File: config.mk
export PLATFORM = asap7
export DESIGN_NAME = taylor_stage_2_datapath
export DESIGN_NICKNAME = d
export VERILOG_FILES = /design/src/rtl/taylor_stage_2_datapath.sv
export SDC_FILE = /design/constraint.sdc
export NUM_CORES = 1
export LEC_CHECK = 0
export ABC_AREA = 1
export BUFFER_PORTS_ARGS = -buffer_cell BUFx3_ASAP7_75t_R
export CORE_MARGIN = 1
export CORE_UTILIZATION = 42
export CORNER = BC
export DETAILED_ROUTE_END_ITERATION = 8
export GPL_TIMING_DRIVEN = 0
export PLACE_DENSITY_LB_ADDON = 0.15
export SYNTH_ARGS = -nofsm -noshare
export SYNTH_HDL_FRONTEND = slang
export SYNTH_SLANG_ARGS = --single-unit
export TNS_END_PERCENT = 100
File: constraint.sdc
# times in ps, capacitances in fF
create_clock -name CLK -period 880 [get_ports CLK]
set_clock_uncertainty 10 [all_clocks]
set_input_delay 44 -clock CLK [delete_from_list [all_inputs] [get_ports CLK]]
set_output_delay 44 -clock CLK [all_outputs]
set_load 3 [all_outputs]
File: src/rtl/taylor_stage_2_datapath.sv
// taylor_stage_2_datapath
// Responder datapath for the Taylor stage-2 controller. Evaluates
// result = c0 + x*(c1 + x*c2) in Horner form on one shared signed
// fixed-point multiplier and one adder, steered by the controller's
// mul_ss/add_ss commands and their enables.
// Optional build macro: TAYLOR_DP_ROUND_EN -- when defined, the product
// rescale rounds half up (adds 1<<(FRAC-1) before the shift); otherwise
// the rescale is a plain arithmetic-shift truncation.
module taylor_stage_2_datapath #(
  parameter int W    = 16,
  parameter int FRAC = 12
) (
  input  logic                CLK,
  input  logic                rst_n,
  input  logic                start,
  input  logic signed [W-1:0] x_in,
  input  logic signed [W-1:0] c0_in,
  input  logic signed [W-1:0] c1_in,
  input  logic signed [W-1:0] c2_in,
  input  logic                mul_ss,
  input  logic                mul_ss_en,
  input  logic                add_ss,
  input  logic                add_ss_en,
  input  logic                output_ready,
  output logic signed [W-1:0] result,
  output logic                result_valid,
  output logic                busy,
  output logic                overflow
);

  // Product path is carried one bit wider than the full product so the
  // rounding offset can never wrap.
  localparam int PW = 2 * W + 1;

  localparam logic signed [W-1:0] SAT_MAX = {1'b0, {(W-1){1'b1}}};
  localparam logic signed [W-1:0] SAT_MIN = {1'b1, {(W-1){1'b0}}};

  logic signed [W-1:0] x_reg, c0_reg, c1_reg, c2_reg;
  logic signed [W-1:0] p_reg, a_reg;
  logic                busy_reg;

  logic signed [W-1:0]   mul_a, mul_b;
  logic signed [PW-1:0]  prod_ext, prod_adj, scaled;
  logic signed [W-1:0]   mul_val;
  logic                  mul_sat;
  logic signed [W-1:0]   addend;
  logic signed [W:0]     sum;
  logic signed [W-1:0]   add_val;
  logic                  add_sat;
  logic                  mul_clamp, add_clamp, final_add;

  // Multiplier operand steering. On the start cycle the controller is still
  // idling with mul_ss=1, so the fresh operands bypass the latch.
  always_comb begin
    mul_a = x_reg;
    mul_b = a_reg;
    if (mul_ss) begin
      mul_b = c2_reg;
      if (start) begin
        mul_a = x_in;
        mul_b = c2_in;
      end
    end
  end

  assign prod_ext = PW'($signed({{W{mul_a[W-1]}}, mul_a}) * $signed({{W{mul_b[W-1]}}, mul_b}));

`ifdef TAYLOR_DP_ROUND_EN
  localparam logic signed [PW-1:0] HALF_LSB = PW'(1) <<< (FRAC - 1);
  assign prod_adj = prod_ext + HALF_LSB;
`else
  assign prod_adj = prod_ext;
`endif

  assign scaled = prod_adj >>> FRAC;

  // Saturate when the bits above the W-bit result are not a pure sign run.
  assign mul_sat = !((&scaled[PW-1:W-1]) || !(|scaled[PW-1:W-1]));
  assign mul_val = mul_sat ? (scaled[PW-1] ? SAT_MIN : SAT_MAX) : scaled[W-1:0];

  // Adder: P plus C1 (inner Horner step) or C0 (final step), one guard bit.
  assign addend  = add_ss ? c0_reg : c1_reg;
  assign sum     = {p_reg[W-1], p_reg} + {addend[W-1], addend};
  assign add_sat = (sum[W] != sum[W-1]);
  assign add_val = add_sat ? (sum[W] ? SAT_MIN : SAT_MAX) : sum[W-1:0];

  assign mul_clamp = mul_ss_en && mul_sat;
  assign add_clamp = add_ss_en && add_sat;

  // The final add only produces a result while an operation is in flight.
  assign final_add = busy_reg && add_ss_en && add_ss && output_ready;

  // busy also covers the start cycle itself, so back-to-back operations
  // show no gap between them.
  assign busy = busy_reg || (start && rst_n);

  // Operand latch, P/A pipeline registers, result and status flags.
  always_ff @(posedge CLK) begin
    if (!rst_n) begin
      x_reg        <= '0;
      c0_reg       <= '0;
      c1_reg       <= '0;
      c2_reg       <= '0;
      p_reg        <= '0;
      a_reg        <= '0;
      result       <= '0;
      result_valid <= 1'b0;
      busy_reg     <= 1'b0;
      overflow     <= 1'b0;
    end else begin
      if (start) begin
        x_reg    <= x_in;
        c0_reg   <= c0_in;
        c1_reg   <= c1_in;
        c2_reg   <= c2_in;
        busy_reg <= 1'b1;
      end else if (final_add) begin
        busy_reg <= 1'b0;
      end

      if (mul_ss_en) p_reg <= mul_val;
      if (add_ss_en) a_reg <= add_val;

      if (final_add) result <= add_val;
      result_valid <= final_add;

      // A new operation starts clean, except that its own first product
      // (computed this cycle from the bypassed operands) may already clamp.
      if (start) begin
        overflow <= mul_clamp;
      end else if (busy_reg && (mul_clamp || add_clamp)) begin
        overflow <= 1'b1;
      end
    end
  end

endmodule
# == After elaboration in Yosys (flattened, before gate mapping) ==
# Index checks and enable logic that the tools add are counted.
# W data, S select, Z words.
# word_totals
reg_bits,115
out_inout_bits,19
wordCells,42
# classes
addsub,1
multipliers,1
eq_ne,1
muxes,13
reduce_logical,16
# op_table
cell,n
$mux W16,9
$mul A16 B16 Y32,1
$add A16 B16 Y17,1
$logic_and A1 B1 Y1,7
$reduce_and A6 Y1,1
$reduce_or A6 Y1,1
$mux W1,4
$reduce_bool A2 Y1,2
$logic_or A1 B1 Y1,3
$logic_not A1 Y1,2
$ne A1 B1 Y1,1

# == Depth between registers and ports, before layout ==
# Gate-level depths: netlist of the first run.
# logic_depth
word_depth,12
depth_mapped,38
mapped_depth_nobuf,32

# == Least setup slack after synthesis of the first run ==
# No wires, ideal clock.
# synth_timing
kind,input -> register
start,in start
end,reg p_reg[10]
setup_ps,15.3
arrival_time_ps,826.7
required_time_ps,854.7
path_slack_ps,27.9
stages,37
path_buffers,8
cell_sequence,BUFx6f > BUFx12f > BUFx3 > BUFx2 > BUFx2 > BUFx2 > AO21x1 > NAND2x1 > OA21x2 > BUFx2 > INVx1 > NAND2x1 > FAx1 > FAx1 > INVx1 > FAx1 > INVx1 > FAx1 > INVx1 > FAx1 > INVx1 > FAx1 > XOR2x2 > INVx1 > OA21x2 > INVx1 > AO21x1 > AO221x1 > AOI21x1 > OAI21x1 > XOR2x1 > NAND2x2 > OAI21x1 > NAND2x1 > AOI21x1 > BUFx6f > AOI21x1
# synth_between
elab_chain_cells,7
word_cells_on_any_way,11
# synth_rtl
element,line_no,text
"start, declared",15,"input logic start,"
$mux W16,59,if (start) begin
$mux W16,57,if (mul_ss) begin
$mul A16 B16 Y32 (*),66,"assign prod_ext = PW'($signed({{W{mul_a[W-1]}}, mul_a}) * $signed({{W{mul_b[W-1]}}, mul_b}));"
$reduce_or A6 Y1,78,assign mul_sat = !((&scaled[PW-1:W-1]) || !(|scaled[PW-1:W-1]));
$logic_not A1 Y1,78,
$logic_or A1 B1 Y1,78,
$mux W16 (*),79,assign mul_val = mul_sat ? (scaled[PW-1] ? SAT_MIN : SAT_MAX) : scaled[W-1:0];
"end signal, assigned",121,if (mul_ss_en) p_reg <= mul_val;
"end, declared",39,"logic signed [W-1:0] p_reg, a_reg;"
# Mark *: on every way between the ends. The rest lies on a longest branch, timed or not.
# A chain may end at the register's enable or synchronous reset.

# == Final worst setup path of the first run ==
# layout_timing
start,in start
end,reg p_reg[12]
# Same word-level chain as after synthesis.

==> impl_metrics.json, run 1 <==
{
  "crit_required_ps": 914,
  "critPathMostFrequentCell": "INVx1",
  "floorplan.die.width_um": 25.27,
  "yosysWarningCount": 1,
  "io_buffers": 88,
  "ioPinCount": 91,
  "ys_seq_elements": 115,
  "multi_input_area_um2": 166.9,
  "totalNegativeSetupSlack_ps": 0,
  "maxCapViolCount": 0,
  "cts_tree": "built",
  "crit_fanout": 10,
  "syn_nets": 2343,
  "hold_class": "in2reg",
  "finalSetupViolCount": 0,
  "areaGrowthSynthToFinish_pct": 10.88,
  "layout_commonest_cell": "INVx1",
  "fin_ws_ps": 32.55,
  "yosysSeqAreaShare_pct": 14.74,
  "grt_overflow": 0,
  "drc": 0,
  "firstDrtPassIters": 4,
  "grtUsageTotal_pct": 10.33,
  "cts_sinks": 115,
  "die-area_um2": 638.7,
  "syn_avg_cell_area_um2": 0.1118,
  "vias_per_cell": 6.775,
  "place_hpwl_um": 4577,
  "ir_worst_vdd_v": 0.006385,
  "fillerInstances": 2895,
  "avgRoutedWirePerCell_um": 2.237,
  "start_kind": "primary input",
  "slew_violations": 0,
  "tightest_slew_ps": 117.0,
  "rows": 85,
  "arrival_ps": 881,
  "finalHoldViolCount": 0,
  "cts_buffers": 17,
  "first_iter_violations": 334,
  "die_y_um": 25.27,
  "reg2reg_slack_ps": 74,
  "p_per_area_mw_per_mm2": 10380,
  "nets": 2508,
  "start_util_pct": 42.69,
  "slew_headroom_pct": 63.42,
  "placed_area_um2": 240.1,
  "insertion_delay_ps": 63,
  "design_area_um2": 252.2,
  "vias": 16138,
  "endpoint_kind": "flip-flop",
  "wirelength_um": 5329,
  "grt_pass1_wl_um": 8333,
  "dp_slack_ps": -62.59,
  "clock.fmax_mhz": 1180,
  "regArea_um2": 33.53,
  "core_area_um2": 532.9,
  "fin_crit_ps": 847.4,
  "final_cell_mix": "INVx1, NOR2x1, FAx1",
  "clockRootBuffer": "BUFx8",
  "cts.clk_slew.worst_paths_ps": 9,
  "leakage_nw": 175.8,
  "place.gp.congestion": 0.6097,
  "grt_pass1_vias": 15676,
  "drive_gt1_share_pct": 29.61,
  "grt_max_degree": 17,
  "ys_types": 37,
  "cpPeakStageDelay_ps": 56,
  "antenna_left": 0,
  "rsz0062_at_grt": "false",
  "synth.cell_area_um2": 227.5,
  "outcome": "complete, no violations",
  "slowest_stage": "FAx1",
  "synthCells": 2034,
  "antenna_cells": 0,
  "htreeDepth": 4,
  "min_period_over_period_pct": 96.30,
  "clockBufferDepth": 2,
  "crit_type": "in2reg"
}
-- cell families after synthesis --
logic type	share of synthesized area (%)
simple gates	24.60
buf+inv	11.91
compound gates	16.57
fa+ha+maj	21.78
xor+xnor	10.40
flops	14.74
-- critical path, delay by kind of cell --
family	cells	cell delay, ps
AOI/OAI and AO/OA	10	189
xor gates and xnor gates	1	23
adders and majority gates	6	228
buffers and inverters	15	306
and+or+nand+nor	5	69
-- final timing paths --
path / to / from / cells past startpoint
worst max register to register: p_reg[12] / x_reg[15] / 29
worst max-delay path: p_reg[12] / start / 37
worst min-delay path: c2_reg[3] / c2_in[3] / 4
worst min register to register: result[15] / result[15] / 1
-- area by class of cell --
cell class	instances	share of cell area, %
multi-input cells	1373	66.15
inverters	462	8.028
clock inverters	8	0.2717
well taps	170	1.965
plain buffers	84	2.728
repair buffers	146	4.757
flip-flops and latches	115	13.29
clock buffers	24	2.803
-- metal layers --
| layer | GRT usage (%) | routed length (µm) | vias to the layer above |
|---|---|---|---|
| M7 | 0 | 0 | - |
| M4 | 2.497 | 466 | 77 |
| M6 | 0 | 0 | 0 |
| M1 | - | - | 5878 |
| M5 | 1.774 | 106 | 2 |
| M2 | 24.51 | 2097 | 9385 |
| M3 | 21.37 | 2657 | 796 |
-- synthesized netlist by cell type (all sizes together) --
cell type  count  area (µm²)
AND2         143       12.51
AND3           9      0.9040
AND4           1      0.1021
AO21         126       11.02
AO22           1      0.1312
AO221          4      0.5832
AO32           9       1.050
AOI21         74       8.631
AOI22          2      0.2916
AOI221         3      0.6124
BUF           84       6.867
DFFHQN       115       33.53
FA           237       48.38
INV          462       20.22
MAJ            9       1.181
NAND2        179       16.07
NAND3          3      0.4811
NOR2         280       24.67
NOR3           3      0.6124
OA21          36       3.674
OA211         43       5.016
OAI21         56       6.532
OAI22          1      0.1458
OR2            6      0.5249
OR4            1      0.1021
XNOR2         23       3.689
XOR2         124       19.96
-- power by group --
| group | switching, mW | internal [mW] | total [mW] |
|---|---|---|---|
| sequential | 0.0233 | 0.241 | 0.265 |
| combinational | 1.13 | 0.881 | 2.01 |
| clock | 0.107 | 0.236 | 0.343 |
| total | 1.26 | 1.36 | 2.62 |
-- what timing repair did --
| action | 4_1_cts | 5_1_grt |
|---|---|---|
| hold endpoints to repair | 34 | 9 |
| pin swaps | 0 | 6 |
| cloned | 0 | 0 |
| setup buffers | 0 | 5 |
| setup endpoints to repair | 10 | 14 |
| gates resized for setup | 1 | 2 |
| hold buffers | 44 | 9 |
-- per-stage QoR --
stage                     hold WS, ps  power, mW  utilization (%)  std cells
after floorplan                 25.13      2.068                -       2034
after global placement          26.35      2.268            45.06       2292
after detailed placement        26.34      2.274            45.06       2292
after CTS                     0.01657      2.626            47.12       2368
after global routing           0.2933      2.722            47.34       2382
final                          0.3721      2.619            47.34       2382
Power figures use the tool's default switching activity.
==> run 2, diff against run 1 <==
--- a/config.mk
+++ b/config.mk
@@ -13,6 +13,7 @@
 export DETAILED_ROUTE_END_ITERATION = 8
 export GPL_TIMING_DRIVEN = 0
 export PLACE_DENSITY_LB_ADDON = 0.15
+export SETUP_SLACK_MARGIN = 40.0
 export SYNTH_ARGS = -nofsm -noshare
 export SYNTH_HDL_FRONTEND = slang
 export SYNTH_SLANG_ARGS = --single-unit
==> impl_metrics.json, run 2 (synthesized netlist as in run 1, its figures left out) <==
{
  "leakage_nw": 177.0,
  "drive_gt1_share_pct": 30.43,
  "reg2reg_slack_ps": 95,
  "nets": 2532,
  "avgRoutedWirePerCell_um": 2.214,
  "antenna_cells": 0,
  "clockBufferDepth": 2,
  "p_per_area_mw_per_mm2": 10440,
  "m3_wirelength_um": 2640,
  "final_cell_mix": "INVx1, NOR2x1, FAx1",
  "slew_headroom_pct": 62.85,
  "die-area_um2": 638.7,
  "slew_violations": 0,
  "vias": 16216,
  "floorplan.die.width_um": 25.27,
  "fin_crit_ps": 813.3,
  "tightest_slew_ps": 118.9,
  "hold_class": "in2reg",
  "vias_per_cell": 6.743,
  "htreeDepth": 4,
  "drc": 0,
  "ioPinCount": 91,
  "insertion_delay_ps": 65,
  "grt_pass1_vias": 15849,
  "layout_commonest_cell": "INVx1",
  "endpoint_kind": "flip-flop",
  "start_util_pct": 42.69,
  "arrival_ps": 852,
  "power_mw": 2.654,
  "firstDrtPassIters": 4,
  "cts_sinks": 115,
  "slowest_stage": "FAx1",
  "outcome": "complete, no violations",
  "crit_fanout": 10,
  "rows": 85,
  "critPathMostFrequentCell": "INVx1",
  "grt_max_degree": 17,
  "clock.fmax_mhz": 1230,
  "first_iter_violations": 404,
  "die_y_um": 25.27,
  "worstReg2RegStart": "x_reg[15]",
  "placed_area_um2": 240.2,
  "grt_overflow": 0,
  "clockRootBuffer": "BUFx8",
  "crit_required_ps": 918,
  "dp_slack_ps": -42.22,
  "finalHoldViolCount": 0,
  "antenna_left": 0,
  "place.gp.congestion": 0.6115,
  "cpPeakStageDelay_ps": 54,
  "fin_ws_ps": 66.70,
  "cpLargestDelayFamily": "buffers and inverters",
  "worst-path-buf-inv": 15,
  "cts_tree": "built",
  "ir_worst_vdd_v": 0.005497,
  "design_area_um2": 254.2,
  "min_period_over_period_pct": 92.42,
  "wirelength_um": 5325,
  "core_area_um2": 532.9,
  "crit_type": "in2reg",
  "whs_ps": 2.562,
  "rsz0062_at_grt": "false",
  "min_from": "c1_in[12]",
  "m4_wirelength_um": 445,
  "wl_m2_um": 2127,
  "grtUsageTotal_pct": 10.36,
  "cts_buffers": 17,
  "finalSetupViolCount": 0,
  "maxCapViolCount": 0,
  "cts.clk_slew.worst_paths_ps": 10,
  "areaGrowthSynthToFinish_pct": 11.72,
  "place_hpwl_um": 4563,
  "startpoint": "mul_ss",
  "io_buffers": 88,
  "start_kind": "primary input",
  "grt_pass1_wl_um": 8360
}
==> run 2: cell types whose count changed in the layout (fill, tap and decap cells not counted), sizes merged <==
cell	before	now
BUF	254	281
INV	470	466
==> run 2: what timing repair did <==
item	in CTS	in global routing
endpoints found under the hold margin	59	9
setup endpoints to repair	15	15
setup buffers	5	7
hold buffers	61	9
gates resized for setup	4	5
pin swaps	6	9
==> run 2: metrics by stage <==
stage | instances | util (%) | setup TNS [ps]
4_1_cts | 2389 | 47.44 | 0
6_report | 2405 | 47.69 | 0
3_3_place_gp | 2292 | 45.07 | -402.2
3_5_place_dp | 2292 | 45.07 | -517.0
2_1_floorplan | 2034 | - | 0
5_1_grt | 2405 | 47.69 | 0
==> run 2: power breakdown <==
group          switching [mW]  leakage (nW)  internal, mW  total [mW]
logic                    1.14           151         0.911        2.05
registers              0.0232          18.5         0.241       0.265
clock network           0.101          7.55         0.241       0.342
==> run 2: per-layer routing <==
layer | global-route usage, % | share of wire (%)
M7 | 0 | 0
M6 | 0 | 0
M5 | 1.906 | 2.1
M4 | 2.341 | 8.4
M3 | 21.26 | 50
M2 | 24.82 | 40
==> run 2: final timing paths <==
check / to / cells after the start
min: c1_reg[12] / 3
min reg2reg: result[15] / 1
max: p_reg[8] / 36
max reg2reg: p_reg[8] / 29
==> run 2: worst register-to-register path: cells and delay by family, from the launching register on <==
| family | cells | stage delay, ps |
|---|---|---|
| AOI/OAI and AO/OA | 6 | 93 |
| xor gates and xnor gates | 4 | 135 |
| adders and majority gates | 5 | 250 |
| buffers and inverters | 6 | 123 |
| DFF | 1 | 40 |
| and+or+nand+nor | 8 | 124 |
==> run 2: layout make-up <==
type,instances,area [µm²]
Fill cell,2894,278.7
Multi-Input combinational cell,1373,166.9
Sequential cell,115,33.53
Inverter,462,20.30
Timing Repair Buffer,170,13.85
Clock buffer,27,7.377
Buffer,84,6.955
Tap cell,170,4.957
Clock inverter,4,0.3208
==> run 3, diff against run 2 <==
--- a/config.mk
+++ b/config.mk
@@ -8,7 +8,7 @@
 export ABC_AREA = 1
 export BUFFER_PORTS_ARGS = -buffer_cell BUFx3_ASAP7_75t_R
 export CORE_MARGIN = 1
-export CORE_UTILIZATION = 42
+export CORE_UTILIZATION = 50
 export CORNER = BC
 export DETAILED_ROUTE_END_ITERATION = 8
 export GPL_TIMING_DRIVEN = 0
==> constraint.sdc (replaced) <==
# times in ps, capacitances in fF
create_clock -name CLK -period 880 [get_ports CLK]
set_clock_uncertainty 10 [all_clocks]
set_input_delay 44 -clock CLK [delete_from_list [all_inputs] [get_ports CLK]]
set_output_delay 44 -clock CLK [all_outputs]
set_load 5 [all_outputs]
==> impl_metrics.json, run 3 (synthesized netlist as in run 1, its figures left out) <==
{
  "p_per_area_mw_per_mm2": 10430,
  "fin_ws_ps": 65.86,
  "slowest_stage": "FAx1",
  "floorplan.die.width_um": 23.33,
  "ioPinCount": 91,
  "cts_buffers": 17,
  "crit_required_ps": 920,
  "first_iter_violations": 329,
  "min_period_over_period_pct": 92.52,
  "final_cell_mix": "INVx1, NOR2x1, FAx1",
  "use_m2_pct": 28.74,
  "endpoint_kind": "flip-flop",
  "fin_crit_ps": 814.1,
  "clockRootBuffer": "BUFx8",
  "cts_tree": "built",
  "clock.fmax_mhz": 1228,
  "layout_commonest_cell": "INVx1",
  "cts.clk_slew.worst_paths_ps": 10,
  "cpPeakStageDelay_ps": 51,
  "io_buffers": 88,
  "grt_pass1_vias": 15889,
  "crit_type": "in2reg",
  "grt-busiest-layer": "M2",
  "totalNegativeSetupSlack_ps": 0,
  "drc": 0,
  "arrival_ps": 854,
  "die_y_um": 23.33,
  "areaGrowthSynthToFinish_pct": 10.81,
  "antenna_cells": 0,
  "antenna_left": 0,
  "hold_class": "in2reg",
  "finalHoldViolCount": 0,
  "clockBufferDepth": 2,
  "htreeDepth": 4,
  "ir_worst_vdd_v": 0.007153,
  "grt_overflow": 0,
  "start_kind": "primary input",
  "m3_usage_pct": 24.23,
  "slew_violations": 0,
  "finalSetupViolCount": 0,
  "die-area_um2": 544.3,
  "slew_headroom_pct": 64.57,
  "vias_per_cell": 6.774,
  "insertion_delay_ps": 66,
  "firstDrtPassIters": 4,
  "grtUsageTotal_pct": 11.90,
  "rsz0062_at_grt": "false",
  "grt_max_degree": 17,
  "vias": 16055,
  "cts_sinks": 115,
  "place.gp.congestion": 0.6386,
  "drive_gt1_share_pct": 29.77,
  "outcome": "complete, no violations",
  "m4_usage_pct": 2.847,
  "start_util_pct": 50.77,
  "grt_pass1_wl_um": 8180,
  "maxCapViolCount": 0,
  "rows": 78,
  "tightest_slew_ps": 113.4,
  "nets": 2510,
  "avgRoutedWirePerCell_um": 2.170,
  "leakage_nw": 175.9,
  "wirelength_um": 5143,
  "core_area_um2": 448.1,
  "place_hpwl_um": 4405,
  "crit_fanout": 10,
  "dp_slack_ps": -41.65
}
run 3: repair_timing:
action / 4_1_cts / 5_1_grt
resized for setup: 2 / 8
setup buffers: 5 / 4
hold buffers: 37 / 14
pin swaps: 6 / 7
hold endpoints to repair: 35 / 14
endpoints found under the setup margin: 11 / 15
gates cloned: 0 / 0
run 3: final timing paths:
kind,startpoint,end,slack [ps],cells after the start
max,start,p_reg[8],66,37
min,mul_ss_en,overflow,2,4
max reg2reg,x_reg[15],p_reg[8],87,29
min reg2reg,result[15],result[15],27,1
run 3: critical path: cells and delay by family:
| family | cells | cell delay, ps |
|---|---|---|
| buf+inv | 15 | 259 |
| fa+ha+maj | 6 | 244 |
| compound gates | 10 | 173 |
| xor+xnor | 2 | 56 |
| simple gates | 4 | 55 |
run 3: area by class of cell:
type                            count  area, µm²
Timing Repair Buffer              148      12.20
Multi-Input combinational cell   1373      166.9
Clock buffer                       25      6.984
Tap cell                          156      4.549
Clock inverter                      7     0.6707
Inverter                          462      20.30
Buffer                             84      6.969
Fill cell                        2551      196.0
Sequential cell                   115      33.53
run 3: layer usage:
metal,routed length (µm),up-vias
M1,-,5879
M3,2546,889
M4,505,104
M6,0,2
M5,129,2
M2,1956,9179
M7,5,-
run 3: per-stage QoR:
step	cells	area [µm²]	hold WS (ps)	total power [mW]	util, %
2_1_floorplan	2034	227.5	25.13	2.069	-
3_3_place_gp	2278	239.8	26.30	2.255	53.51
3_5_place_dp	2278	239.8	27.11	2.264	53.51
4_1_cts	2352	250.6	0.1195	2.624	55.93
5_1_grt	2370	252.1	0.1651	2.737	56.26
6_report	2370	252.1	1.529	2.629	56.26
run 3: power breakdown:
part	internal, mW	switching, mW
combinational	0.900	1.12
clock	0.233	0.108
sequential	0.241	0.0235
